### config.mk
export PLATFORM = asap7
export DESIGN_NAME = id_stage_pipe
export DESIGN_NICKNAME = d
export VERILOG_FILES = /design/src/rtl/id_stage_pipe_pkg.sv /design/src/rtl/id_fwd_mux.sv /design/src/rtl/id_stage_pipe.sv
export SDC_FILE = /design/constraint.sdc
export NUM_CORES = 1
export LEC_CHECK = 0
export ABC_CLOCK_PERIOD_IN_PS = 1040
export BUFFER_PORTS_ARGS = -buffer_cell BUFx2_ASAP7_75t_R
export CELL_PAD_IN_SITES_DETAIL_PLACEMENT = 0
export CELL_PAD_IN_SITES_GLOBAL_PLACEMENT = 2
export CORE_ASPECT_RATIO = 1.1
export CORE_UTILIZATION = 30
export CORNER = WC
export DETAILED_ROUTE_END_ITERATION = 8
export PLACE_DENSITY_LB_ADDON = 0.25
export SLEW_MARGIN = 20
export SYNTH_ARGS = -nofsm -noshare
export SYNTH_HDL_FRONTEND = slang
export SYNTH_SLANG_ARGS = --single-unit
### constraint.sdc
# times in ps, capacitances in fF
create_clock -name clk -period 1040 [get_ports clk]
set_clock_uncertainty 10 [all_clocks]
set_input_delay 52 -clock clk [delete_from_list [all_inputs] [get_ports clk]]
set_output_delay 52 -clock clk [all_outputs]
set_load 1 [all_outputs]
### src/rtl/id_stage_pipe_pkg.sv
// Shared MIPS32 decode definitions: instruction field positions, opcode/funct
// encodings, ALU operation and instruction-type codes.
package id_stage_pipe_pkg;

   localparam int unsigned OPC_W   = 6;
   localparam int unsigned FIELD_W = 5;
   localparam int unsigned IMM_W   = 16;
   localparam int unsigned OPC_LSB = 26;
   localparam int unsigned RS_LSB  = 21;
   localparam int unsigned RT_LSB  = 16;
   localparam int unsigned RD_LSB  = 11;
   localparam int unsigned SA_LSB  = 6;
   localparam int unsigned FN_LSB  = 0;

   localparam logic [5:0] OP_SPECIAL = 6'h00;
   localparam logic [5:0] OP_ANDI    = 6'h0c;
   localparam logic [5:0] OP_ORI     = 6'h0d;
   localparam logic [5:0] OP_XORI    = 6'h0e;
   localparam logic [5:0] OP_LUI     = 6'h0f;

   localparam logic [5:0] FN_SLL  = 6'h00;
   localparam logic [5:0] FN_SRL  = 6'h02;
   localparam logic [5:0] FN_SRA  = 6'h03;
   localparam logic [5:0] FN_SLLV = 6'h04;
   localparam logic [5:0] FN_SRLV = 6'h06;
   localparam logic [5:0] FN_SRAV = 6'h07;
   localparam logic [5:0] FN_MOVZ = 6'h0a;
   localparam logic [5:0] FN_MOVN = 6'h0b;
   localparam logic [5:0] FN_MFHI = 6'h10;
   localparam logic [5:0] FN_MTHI = 6'h11;
   localparam logic [5:0] FN_MFLO = 6'h12;
   localparam logic [5:0] FN_MTLO = 6'h13;
   localparam logic [5:0] FN_AND  = 6'h24;
   localparam logic [5:0] FN_OR   = 6'h25;
   localparam logic [5:0] FN_XOR  = 6'h26;
   localparam logic [5:0] FN_NOR  = 6'h27;

   localparam logic [3:0] NOP_ALUOP  = 4'h0;
   localparam logic [3:0] ALUOP_AND  = 4'h1;
   localparam logic [3:0] ALUOP_OR   = 4'h2;
   localparam logic [3:0] ALUOP_XOR  = 4'h3;
   localparam logic [3:0] ALUOP_NOR  = 4'h4;
   localparam logic [3:0] ALUOP_LUI  = 4'h5;
   localparam logic [3:0] ALUOP_SLL  = 4'h6;
   localparam logic [3:0] ALUOP_SRL  = 4'h7;
   localparam logic [3:0] ALUOP_SRA  = 4'h8;
   localparam logic [3:0] ALUOP_MOVN = 4'h9;
   localparam logic [3:0] ALUOP_MOVZ = 4'ha;
   localparam logic [3:0] ALUOP_MFHI = 4'hb;
   localparam logic [3:0] ALUOP_MFLO = 4'hc;
   localparam logic [3:0] ALUOP_MTHI = 4'hd;
   localparam logic [3:0] ALUOP_MTLO = 4'he;

   localparam logic [1:0] TYPE_R     = 2'd0;
   localparam logic [1:0] TYPE_I     = 2'd1;
   localparam logic [1:0] TYPE_SHIFT = 2'd2;
   localparam logic [1:0] TYPE_HILO  = 2'd3;

   // Decoded control word; unused source fields stay 0 so they never forward or stall.
   typedef struct packed {
      logic [3:0]         aluop;
      logic [1:0]         itype;
      logic [FIELD_W-1:0] src1;
      logic [FIELD_W-1:0] src2;
      logic [FIELD_W-1:0] waddr;
      logic               use_imm;
      logic               reg_wr;
      logic               to_hi;
      logic               to_lo;
      logic               is_movn;
      logic               is_movz;
   } dec_t;

endpackage

### src/rtl/id_fwd_mux.sv
// Per-operand forwarding mux: register 0 reads as zero, then EX beats MEM beats
// the register file.
module id_fwd_mux #(
   parameter int unsigned DATA_W  = 32,
   parameter int unsigned RADDR_W = 5
) (
   input  logic [RADDR_W-1:0] raddr,
   input  logic [DATA_W-1:0]  rf_rdata,
   input  logic               ex_wr,
   input  logic [RADDR_W-1:0] ex_waddr,
   input  logic [DATA_W-1:0]  ex_wdata,
   input  logic               mem_wr,
   input  logic [RADDR_W-1:0] mem_waddr,
   input  logic [DATA_W-1:0]  mem_wdata,
   output logic [DATA_W-1:0]  data_c
);

   always_comb begin
      data_c = rf_rdata;
      if (raddr == '0)
         data_c = '0;
      else if (ex_wr && (ex_waddr == raddr))
         data_c = ex_wdata;
      else if (mem_wr && (mem_waddr == raddr))
         data_c = mem_wdata;
   end

endmodule

### src/rtl/id_stage_pipe.sv
// MIPS32 instruction-decode stage: decode, operand forwarding, load-use
// interlock and the ID/EX pipeline register with valid/ready handshake.
module id_stage_pipe
   import id_stage_pipe_pkg::*;
#(
   parameter int unsigned DATA_W  = 32,
   parameter int unsigned RADDR_W = 5,
   parameter int unsigned CNT_W   = 16
) (
   input  logic               clk,
   input  logic               rst,
   input  logic               if_valid,
   input  logic [31:0]        if_instr,
   input  logic [DATA_W-1:0]  if_pc,
   output logic               id_ready,
   input  logic               flush,
   output logic [RADDR_W-1:0] rf_raddr1,
   output logic [RADDR_W-1:0] rf_raddr2,
   input  logic [DATA_W-1:0]  rf_rdata1,
   input  logic [DATA_W-1:0]  rf_rdata2,
   input  logic               ex_fwd_wr,
   input  logic               ex_fwd_load,
   input  logic [RADDR_W-1:0] ex_fwd_waddr,
   input  logic [DATA_W-1:0]  ex_fwd_wdata,
   input  logic               mem_fwd_wr,
   input  logic [RADDR_W-1:0] mem_fwd_waddr,
   input  logic [DATA_W-1:0]  mem_fwd_wdata,
   input  logic               ex_ready,
   output logic               ex_valid,
   output logic [3:0]         ex_aluop,
   output logic [1:0]         ex_instr_type,
   output logic [DATA_W-1:0]  ex_op1,
   output logic [DATA_W-1:0]  ex_op2,
   output logic [RADDR_W-1:0] ex_waddr,
   output logic               ex_reg_wr,
   output logic               ex_mem_wr,
   output logic               ex_to_hi,
   output logic               ex_to_lo,
   output logic [DATA_W-1:0]  ex_pc,
   output logic [CNT_W-1:0]   stall_cnt
);

   logic [OPC_W-1:0]   opcode;
   logic [OPC_W-1:0]   funct;
   logic [FIELD_W-1:0] rs;
   logic [FIELD_W-1:0] rt;
   logic [FIELD_W-1:0] rd;
   logic [FIELD_W-1:0] sa;
   logic [IMM_W-1:0]   imm;
   dec_t               dec;
   logic [DATA_W-1:0]  ext_imm;
   logic [DATA_W-1:0]  fwd1;
   logic [DATA_W-1:0]  fwd2;
   logic               cond_ok;
   logic               hazard;
   logic               advance;
   logic               load;

   assign opcode = if_instr[OPC_LSB +: OPC_W];
   assign rs     = if_instr[RS_LSB +: FIELD_W];
   assign rt     = if_instr[RT_LSB +: FIELD_W];
   assign rd     = if_instr[RD_LSB +: FIELD_W];
   assign sa     = if_instr[SA_LSB +: FIELD_W];
   assign funct  = if_instr[FN_LSB +: OPC_W];
   assign imm    = if_instr[0 +: IMM_W];

   // Opcode/funct decode; anything outside the supported set stays a NOP.
   always_comb begin
      dec       = '0;
      dec.aluop = NOP_ALUOP;
      dec.itype = TYPE_R;
      ext_imm   = '0;
      case (opcode)
         OP_ORI, OP_ANDI, OP_XORI, OP_LUI: begin
            dec.itype   = TYPE_I;
            dec.use_imm = 1'b1;
            dec.reg_wr  = 1'b1;
            dec.waddr   = rt;
            dec.src1    = rs;
            ext_imm     = DATA_W'(imm);
            case (opcode)
               OP_ORI:  dec.aluop = ALUOP_OR;
               OP_ANDI: dec.aluop = ALUOP_AND;
               OP_XORI: dec.aluop = ALUOP_XOR;
               default: begin
                  dec.aluop = ALUOP_LUI;
                  dec.src1  = '0;
                  ext_imm   = DATA_W'({imm, 16'h0000});
               end
            endcase
         end
         OP_SPECIAL: begin
            case (funct)
               FN_AND, FN_OR, FN_XOR, FN_NOR, FN_MOVN, FN_MOVZ: begin
                  dec.src1   = rs;
                  dec.src2   = rt;
                  dec.waddr  = rd;
                  dec.reg_wr = 1'b1;
               end
               // Shift-by-sa carries rt on port 1 and sa as the immediate.
               FN_SLL, FN_SRL, FN_SRA: begin
                  dec.itype   = TYPE_SHIFT;
                  dec.src1    = rt;
                  dec.use_imm = 1'b1;
                  dec.waddr   = rd;
                  dec.reg_wr  = 1'b1;
                  ext_imm     = DATA_W'(sa);
               end
               FN_SLLV, FN_SRLV, FN_SRAV: begin
                  dec.itype  = TYPE_SHIFT;
                  dec.src1   = rt;
                  dec.src2   = rs;
                  dec.waddr  = rd;
                  dec.reg_wr = 1'b1;
               end
               FN_MFHI, FN_MFLO: begin
                  dec.itype  = TYPE_HILO;
                  dec.waddr  = rd;
                  dec.reg_wr = 1'b1;
               end
               FN_MTHI, FN_MTLO: begin
                  dec.itype = TYPE_HILO;
                  dec.src1  = rs;
                  dec.to_hi = (funct == FN_MTHI);
                  dec.to_lo = (funct == FN_MTLO);
               end
               default: ;
            endcase
            case (funct)
               FN_AND:          dec.aluop = ALUOP_AND;
               FN_OR:           dec.aluop = ALUOP_OR;
               FN_XOR:          dec.aluop = ALUOP_XOR;
               FN_NOR:          dec.aluop = ALUOP_NOR;
               FN_SLL, FN_SLLV: dec.aluop = ALUOP_SLL;
               FN_SRL, FN_SRLV: dec.aluop = ALUOP_SRL;
               FN_SRA, FN_SRAV: dec.aluop = ALUOP_SRA;
               FN_MOVN:         dec.aluop = ALUOP_MOVN;
               FN_MOVZ:         dec.aluop = ALUOP_MOVZ;
               FN_MFHI:         dec.aluop = ALUOP_MFHI;
               FN_MFLO:         dec.aluop = ALUOP_MFLO;
               FN_MTHI:         dec.aluop = ALUOP_MTHI;
               FN_MTLO:         dec.aluop = ALUOP_MTLO;
               default:         dec.aluop = NOP_ALUOP;
            endcase
            dec.is_movn = (funct == FN_MOVN);
            dec.is_movz = (funct == FN_MOVZ);
         end
         default: ;
      endcase
   end

   assign rf_raddr1 = RADDR_W'(dec.src1);
   assign rf_raddr2 = RADDR_W'(dec.src2);

   id_fwd_mux #(.DATA_W(DATA_W), .RADDR_W(RADDR_W)) u_fwd1 (
      .raddr(rf_raddr1), .rf_rdata(rf_rdata1),
      .ex_wr(ex_fwd_wr), .ex_waddr(ex_fwd_waddr), .ex_wdata(ex_fwd_wdata),
      .mem_wr(mem_fwd_wr), .mem_waddr(mem_fwd_waddr), .mem_wdata(mem_fwd_wdata),
      .data_c(fwd1)
   );

   id_fwd_mux #(.DATA_W(DATA_W), .RADDR_W(RADDR_W)) u_fwd2 (
      .raddr(rf_raddr2), .rf_rdata(rf_rdata2),
      .ex_wr(ex_fwd_wr), .ex_waddr(ex_fwd_waddr), .ex_wdata(ex_fwd_wdata),
      .mem_wr(mem_fwd_wr), .mem_waddr(mem_fwd_waddr), .mem_wdata(mem_fwd_wdata),
      .data_c(fwd2)
   );

   // MOVN/MOVZ test the forwarded rt value (port 2).
   always_comb begin
      cond_ok = 1'b1;
      if (dec.is_movn)
         cond_ok = (fwd2 != '0);
      else if (dec.is_movz)
         cond_ok = (fwd2 == '0);
   end

   // An invalid ID slot has no used sources, so it can never interlock.
   assign hazard   = if_valid & ex_fwd_load & ex_fwd_wr & (ex_fwd_waddr != '0) &
                     ((ex_fwd_waddr == rf_raddr1) | (ex_fwd_waddr == rf_raddr2));
   assign advance  = ex_ready | ~ex_valid;
   assign id_ready = ~hazard & advance;
   assign load     = if_valid & id_ready;

   // ID/EX register: flush beats load; bubbles clear the write enables.
   always_ff @(posedge clk or posedge rst) begin
      if (rst) begin
         ex_valid      <= 1'b0;
         ex_aluop      <= ALUOP_OR;
         ex_instr_type <= TYPE_I;
         ex_op1        <= '0;
         ex_op2        <= '0;
         ex_waddr      <= '0;
         ex_reg_wr     <= 1'b0;
         ex_mem_wr     <= 1'b0;
         ex_to_hi      <= 1'b0;
         ex_to_lo      <= 1'b0;
         ex_pc         <= '0;
         stall_cnt     <= '0;
      end else begin
         if (flush || (advance && !load)) begin
            ex_valid  <= 1'b0;
            ex_reg_wr <= 1'b0;
            ex_mem_wr <= 1'b0;
            ex_to_hi  <= 1'b0;
            ex_to_lo  <= 1'b0;
         end else if (load) begin
            ex_valid      <= 1'b1;
            ex_aluop      <= dec.aluop;
            ex_instr_type <= dec.itype;
            ex_op1        <= fwd1;
            ex_op2        <= dec.use_imm ? ext_imm : fwd2;
            ex_waddr      <= cond_ok ? RADDR_W'(dec.waddr) : '0;
            ex_reg_wr     <= dec.reg_wr & cond_ok;
            ex_mem_wr     <= 1'b0;
            ex_to_hi      <= dec.to_hi;
            ex_to_lo      <= dec.to_lo;
            ex_pc         <= if_pc;
         end
         if (hazard && !flush && (stall_cnt != '1))
            stall_cnt <= stall_cnt + CNT_W'(1);
      end
   end

endmodule

==> metrics.cfg, run 1 <==
[logic_synthesis]
synthDistinctLibCells = 52
synth_most_common_cell = INVx1
netlist_instances = 1147
netlist_top_cells_count = INVx1, AO21x1, DFFASRHQNx1
ys_seq_elements = 127
synth_top_area_share = 0.337
syn_area_per_cell_um2 = 0.125
synth_ff_type = DFFASRHQNx1
async_reset_ff_frac = 1.00
synth_area_leader_cell = DFFASRHQNx1
ys_warn_count = 1
synth_area_leaders = DFFASRHQNx1, AO21x1, OA21x2
seq_area_frac_synth = 0.337
syn_area_um2 = 143

[clocking]
clk_latency_ps = 114
clkSinkCount = 127
clkTransAtPathRegs_ps = 18
clock_path_buffers = 2
cts_setup_buffers = 0
cts-root-buf = BUFx8
cts_buffers = 17
h-tree-depth = 4
cts_tree = built

[route]
wl_m3_mm = 2.42
vias = 13100
drc_errors = 0
routedLengthm2_mm = 1.98
drt_wl_total_mm = 5.21
initialDrtViolationCount = 252
dr.pass1.iters = 4
detail-route-antenna-nets = 0
m4_length_um = 492
wl_per_cell_um = 2.91
vias_per_cell = 7.30

[sta]
tns_ps = 0
hold-worst-slack_ps = 5.64
tightest_slew_ps = 207
max-slew-margin-rel = 0.354
post-route-min-period_ps = 859
fmax_ghz = 1.16
fin_crit_sh = 0.826
rsz0062_at_grt = false
slew_viol_final = 0
hold_viol_final = 0
setup_viol = 0

[critical_path]
cp-startpoint = if_instr[26]
path_class = in2reg
r2r-start = stall_cnt[6]$_DFFE_PP0P_
critPathCaptureType = flip-flop
critPathLaunchType = input port
path_common_cell = BUFx2
crit_buf_inv = 3
slowest_delay_ps = 107
reg2reg_setup_slack_ps = 381
crit_family = simple AND/OR/NAND/NOR gates
arrival_ps = 943
worstPathRequired_ps = 1123
crit_path_top_delay_cell = OR4x1
critPathMaxFanout = 12
crit_chain = BUFx2 -> OR4x1 -> NOR2x2 -> BUFx2 -> AND3x2 -> AOI22x1 -> AO22x1 -> OR4x1 -> BUFx2 -> OA21x2 -> AO32x1 -> OR5x1 -> OR5x1 -> AND3x2

[placed_design]
dp_hpwl_mm = 4.24
gp_congestion = 0.599
port_buffers = 347

[pwr]
power.density_nw_per_um2 = 1990
max-vdd-ir-drop_v = 0.00101
p_sw_frac = 0.292
p_int_uw = 255
p_clk_frac = 0.435
seq_power_share = 0.305
power_frac_comb = 0.260
p_leak_nw = 2110
p_switching_uw = 106

[die]
num_rows = 84
die_area_um2 = 568
num_io_pins = 349
fp.dieH_um = 24.9
die_w_um = 22.8
core_um2 = 470
initial_core_util = 0.304

[job]
drv_cap = 0

[run_status]
status = completed

[hold_path]
hp-class = in2reg
min-delay-start = if_instr[15]

[grt]
track_usage = 0.108
grt_remaining_overflow = 0
grt_pass1_wl_mm = 7.40
grt_pass1_vias = 11900
grt_max_degree = 64

[finish]
postLayoutCoreUtil = 0.387
fin_nets = 1820
diodes = 0
area_delta_synth_final_pct = 27.5
final_layout_size_suffix_gt1_frac = 0.488
fill_cells = 2560

cell type report:
type / count / area, um2 / area share
sequential: 127 / 48.1 / 0.264
multi-input combinational: 758 / 78.9 / 0.433
timing repair buffer: 412 / 30.3 / 0.166
inverter: 166 / 7.32 / 0.0402
clock inverter: 7 / 0.612 / 0.00336
clock buffer: 24 / 6.39 / 0.0351
tie: 128 / 5.60 / 0.0307
tap: 168 / 4.90 / 0.0269
cells by family (layout without fill, tap and decap cells):
logic type,after synthesis,in the layout,share of synthesized area
compound gates,396,396,0.307
simple gates,346,346,0.228
buf+inv,260,609,0.110
flops,127,127,0.337
xor+xnor,16,16,0.0180
other cells,2,128,0.000612
tightest hold or removal path: stages:
cell	delay (ps)
BUFx2	28
AO21x1	34
OA21x2	35
power by group through the flow:
stage               combinational [mW]  sequential, mW  clock [mW]
floorplan                       0.0553           0.112           0
global placement                0.0930           0.112           0
detailed placement              0.0929           0.112           0
CTS                             0.0955           0.111       0.161
global route                    0.0999           0.111       0.165
finish                          0.0944           0.111       0.158
through the flow:
step	instances	cell area (um2)	total power [mW]	setup WS (ps)
final	1790	182	0.363	181
after global routing	1790	182	0.376	164
after CTS	1790	182	0.367	190
after detailed placement	1718	172	0.205	80.7
after global placement	1718	172	0.205	88.6
after floorplan	1273	148	0.167	203
layer usage:
metal / vias to the layer above / global-route usage
M7: - / 0
M6: 0 / 0
M5: 8 / 0.0414
M4: 245 / 0.0424
M3: 869 / 0.211
M2: 7171 / 0.236
M1: 4774 / -
placed cells by master, fill, tap and decap left out, drive strengths merged, types with 2 or more instances in the layout:
| cell type | n |
|---|---|
| AOI22 | 9 |
| INV | 173 |
| AND2 | 53 |
| TIEHI | 127 |
| AND4 | 10 |
| AO221 | 18 |
| OR2 | 86 |
| DFFASRHQN | 127 |
| BUF | 436 |
| OR4 | 29 |
| OA31 | 5 |
| OA21 | 99 |
| OAI21 | 20 |
| XNOR2 | 14 |
| NOR2 | 10 |
| NOR3 | 6 |
| OAI22 | 5 |
| AOI21 | 7 |
| XOR2 | 2 |
| AOI211 | 11 |
| AO211 | 3 |
| OR3 | 38 |
| AO22 | 2 |
| AND3 | 50 |
| AO31 | 4 |
| OA211 | 58 |
| AND5 | 6 |
| OR5 | 12 |
| AO21 | 141 |
| NAND3 | 3 |
| AO32 | 10 |
| NAND2 | 43 |
path summary, 6_finish.rpt:
| check | endpoint | cells after the start |
|---|---|---|
| min | ex_op2[31]$_DFFE_PP0P_ | 3 |
| min in group asynchronous | ex_op1[22]$_DFFE_PP0P_ | 4 |
| max reg2reg | stall_cnt[9]$_DFFE_PP0P_ | 8 |
| min reg2reg | ex_op2[17]$_DFFE_PP0P_ | 1 |
| max in group asynchronous | ex_aluop[1]$_DFFE_PP1P_ | 5 |
| max | ex_waddr[0]$_DFFE_PP0P_ | 14 |
what timing repair did:
| item | 4_1_cts | 5_1_grt |
|---|---|---|
| hold buffers | 41 | 0 |
| gates resized for setup | 0 | 0 |
| endpoints found under the hold margin | 87 | 0 |
sequential cells by signal, summed over array words and instances, names as in the netlist:
register and count:
ex_op1 32, ex_op2 32, ex_pc 32, stall_cnt 16
ex_waddr 5, ex_aluop 4, ex_instr_type 2, ex_reg_wr 1
ex_to_hi 1, ex_to_lo 1, ex_valid 1
Power figures use the tool's default switching activity.
==> run 2: changes to the inputs <==
Settings changed: ABC_CLOCK_PERIOD_IN_PS 1040 to 800.
Clock period 1040 ps to 800 ps, I/O delays scaled along.
==> run 2 against run 1 <==
Against the previous run:
- largest cell class unchanged
- sequential power increased by 30%
- non-clock buffer count increased by 153
- first-iteration DRC count increased by 42%
- power increased by 33%
- die area unchanged
- register-to-register slack got worse by 210 ps
- hold slack improved by 2.8 ps
==> metrics.cfg, run 2 (synthesis gave the netlist of run 1 again) <==
[critical_path]
crit_chain = BUFx2 -> OR4x1 -> BUFx2 -> OR3x1 -> AO21x1 -> AND3x1 -> OR5x1 -> OR4x1 -> AO21x1 -> AO32x1 -> OR5x1 -> OR5x1 -> AND3x2  ; was BUFx2 -> OR4x1 -> NOR2x2 -> BUFx2 -> AND3x2 -> AOI22x1 -> AO22x1 -> OR4x1 -> BUFx2 -> OA21x2 -> AO32x1 -> OR5x1 -> OR5x1 -> AND3x2
crit_family = simple AND/OR/NAND/NOR gates  ; unchanged
critPathMaxFanout = 7  ; was 12
crit_buf_inv = 2  ; was 3
arrival_ps = 851  ; was 943 ps
critPathCaptureType = flip-flop  ; unchanged
crit_path_top_delay_cell = OR5x1  ; was OR4x1
path_common_cell = OR5x1  ; was BUFx2
slowest_delay_ps = 105  ; was 107 ps
cp-startpoint = if_instr[26]  ; unchanged
r2r-start = stall_cnt[6]$_DFFE_PP0P_  ; unchanged
critPathLaunchType = input port  ; unchanged
worstPathRequired_ps = 884  ; was 1123 ps
path_class = in2reg  ; unchanged

[finish]
postLayoutCoreUtil = 0.414  ; was 0.387
reg_top3 = ex_op1: 32 flops, ex_op2: 32 flops, ex_pc: 32 flops  ; unchanged
diodes = 0  ; unchanged
final_common_cell = BUFx2  ; unchanged
final_layout_size_suffix_gt1_frac = 0.532  ; was 0.488
final_cell_mix = BUFx2, INVx1, AO21x1  ; unchanged
area_delta_synth_final_pct = 36.4  ; was 27.5%
final_cell_count_no_fill = 1943  ; was 1790
fin_nets = 1973  ; was 1820

[route]
vias_per_cell = 7.11  ; was 7.30
drc_errors = 0  ; unchanged
wl_per_cell_um = 2.78  ; was 2.91 um
drt_wl_total_mm = 5.39  ; was 5.21 mm
wl_m3_mm = 2.52  ; was 2.42 mm
vias = 13800  ; was 13100
detail-route-antenna-nets = 0  ; unchanged
initialDrtViolationCount = 359  ; was 252
m4_length_um = 475  ; was 492 um
routedLengthm2_mm = 2.08  ; was 1.98 mm
dr.pass1.iters = 4  ; unchanged

[clocking]
clk_latency_ps = 116  ; was 114 ps
cts_buffers = 17  ; unchanged
cts_tree = built  ; unchanged
cts_setup_buffers = 0  ; unchanged
h-tree-depth = 4  ; unchanged
clkTransAtPathRegs_ps = 20  ; was 18 ps
cts-root-buf = BUFx8  ; unchanged
clkSinkCount = 127  ; unchanged
clock_path_buffers = 2  ; unchanged

[die]
die_w_um = 22.8  ; unchanged
core_um2 = 470  ; unchanged
die_area_um2 = 568  ; unchanged
num_io_pins = 349  ; unchanged
num_rows = 84  ; unchanged
initial_core_util = 0.304  ; unchanged
fp.dieH_um = 24.9  ; unchanged

[grt]
use_m2 = 0.247  ; was 0.236
grt_remaining_overflow = 0  ; unchanged
grt_util_m3 = 0.222  ; was 0.211
busiest_layer = M2  ; unchanged
track_usage = 0.112  ; was 0.108
grtUsagem4 = 0.0375  ; was 0.0424
grt_pass1_wl_mm = 7.69  ; was 7.40 mm
grt_pass1_vias = 12800  ; was 11900
grt_max_degree = 55  ; was 64

[sta]
fin_crit_sh = 0.959
tightest_slew_ps = 230  ; was 207 ps
fmax_ghz = 1.30
post-route-min-period_ps = 767
rsz0062_at_grt = false  ; unchanged
slew_viol_final = 0  ; unchanged
hold_viol_final = 0  ; unchanged
setup_viol = 0  ; unchanged
max-slew-margin-rel = 0.283  ; was 0.354

[hold_path]
hp-class = in2reg  ; unchanged
min-delay-start = rf_rdata1[7]  ; was if_instr[15]

[placed_design]
dp_hpwl_mm = 4.43  ; was 4.24 mm
dp_cells = 1828  ; was 1718
port_buffers = 347  ; unchanged
gp_congestion = 0.587  ; was 0.599

[pwr]
power.density_nw_per_um2 = 2480  ; was 1990 nW/um2
max-vdd-ir-drop_v = 0.00158  ; was 0.00101 V
p_leak_nw = 2380  ; was 2110 nW

[run_status]
status = completed  ; unchanged

[job]
drv_cap = 0  ; unchanged

## run 2: worst reg2reg max path: stages (launching register included)
cell and delay (ps):
DFFASRHQNx1 117, OR4x1 85, OR4x1 71, OR5x1 92, OR3x1 52, AND4x1 37
INVx1 32, BUFx2 39, OR3x1 31, AND2x2 31
## run 2: area by class of cell
cell class | instances | area (um2)
Tie cell | 128 | 5.60
Fill cell | 2612 | 275
Clock buffer | 22 | 6.17
Timing Repair Buffer | 565 | 42.6
Sequential cell | 127 | 48.1
Multi-Input combinational cell | 758 | 78.9
Clock inverter | 9 | 1.28
Tap cell | 168 | 4.90
Inverter | 166 | 7.33
## run 2: final timing paths
path	to	slack (ps)	cells after the start
max in group asynchronous	ex_pc[2]$_DFFE_PP0P_	520	6
worst min register to register	ex_op2[17]$_DFFE_PP0P_	75	1
min in group asynchronous	ex_pc[22]$_DFFE_PP0P_	20	5
worst min-delay path	ex_op1[7]$_DFFE_PP0P_	8	4
worst max register to register	stall_cnt[14]$_DFFE_PP0P_	167	9
worst max-delay path	ex_waddr[0]$_DFFE_PP0P_	33	13
## run 2: through the flow
stage / hold slack, ps / instance area (um2) / power [mW] / setup slack, ps / TNS, ps
after floorplan: 45.4 / 148 / 0.217 / 6.89 / 0
after CTS: 3.20 / 195 / 0.486 / 42.0 / 0
after global placement: 73.9 / 181 / 0.271 / -57.9 / -528
after detailed placement: 72.8 / 181 / 0.271 / -67.7 / -688
final: 8.48 / 195 / 0.483 / 32.8 / 0
after global routing: 3.72 / 195 / 0.500 / 17.0 / 0
## run 2: per-layer routing
metal  share of wire  vias to the layer above
M7                 0                        -
M6                 0                        0
M5             0.059                        4
M4             0.088                      249
M3              0.47                      920
M2              0.39                     7569
M1                 -                     5080
## run 2: timing repair
item	CTS	global route
resized for setup	0	0
hold buffers	84	0
endpoints found under the hold margin	108	0
## run 2: report_power, final
part | internal [mW] | switching [mW] | total [mW]
sequential | 0.137 | 0.00699 | 0.144
combinational | 0.0654 | 0.0629 | 0.130
clock | 0.134 | 0.0747 | 0.209
total | 0.336 | 0.145 | 0.483
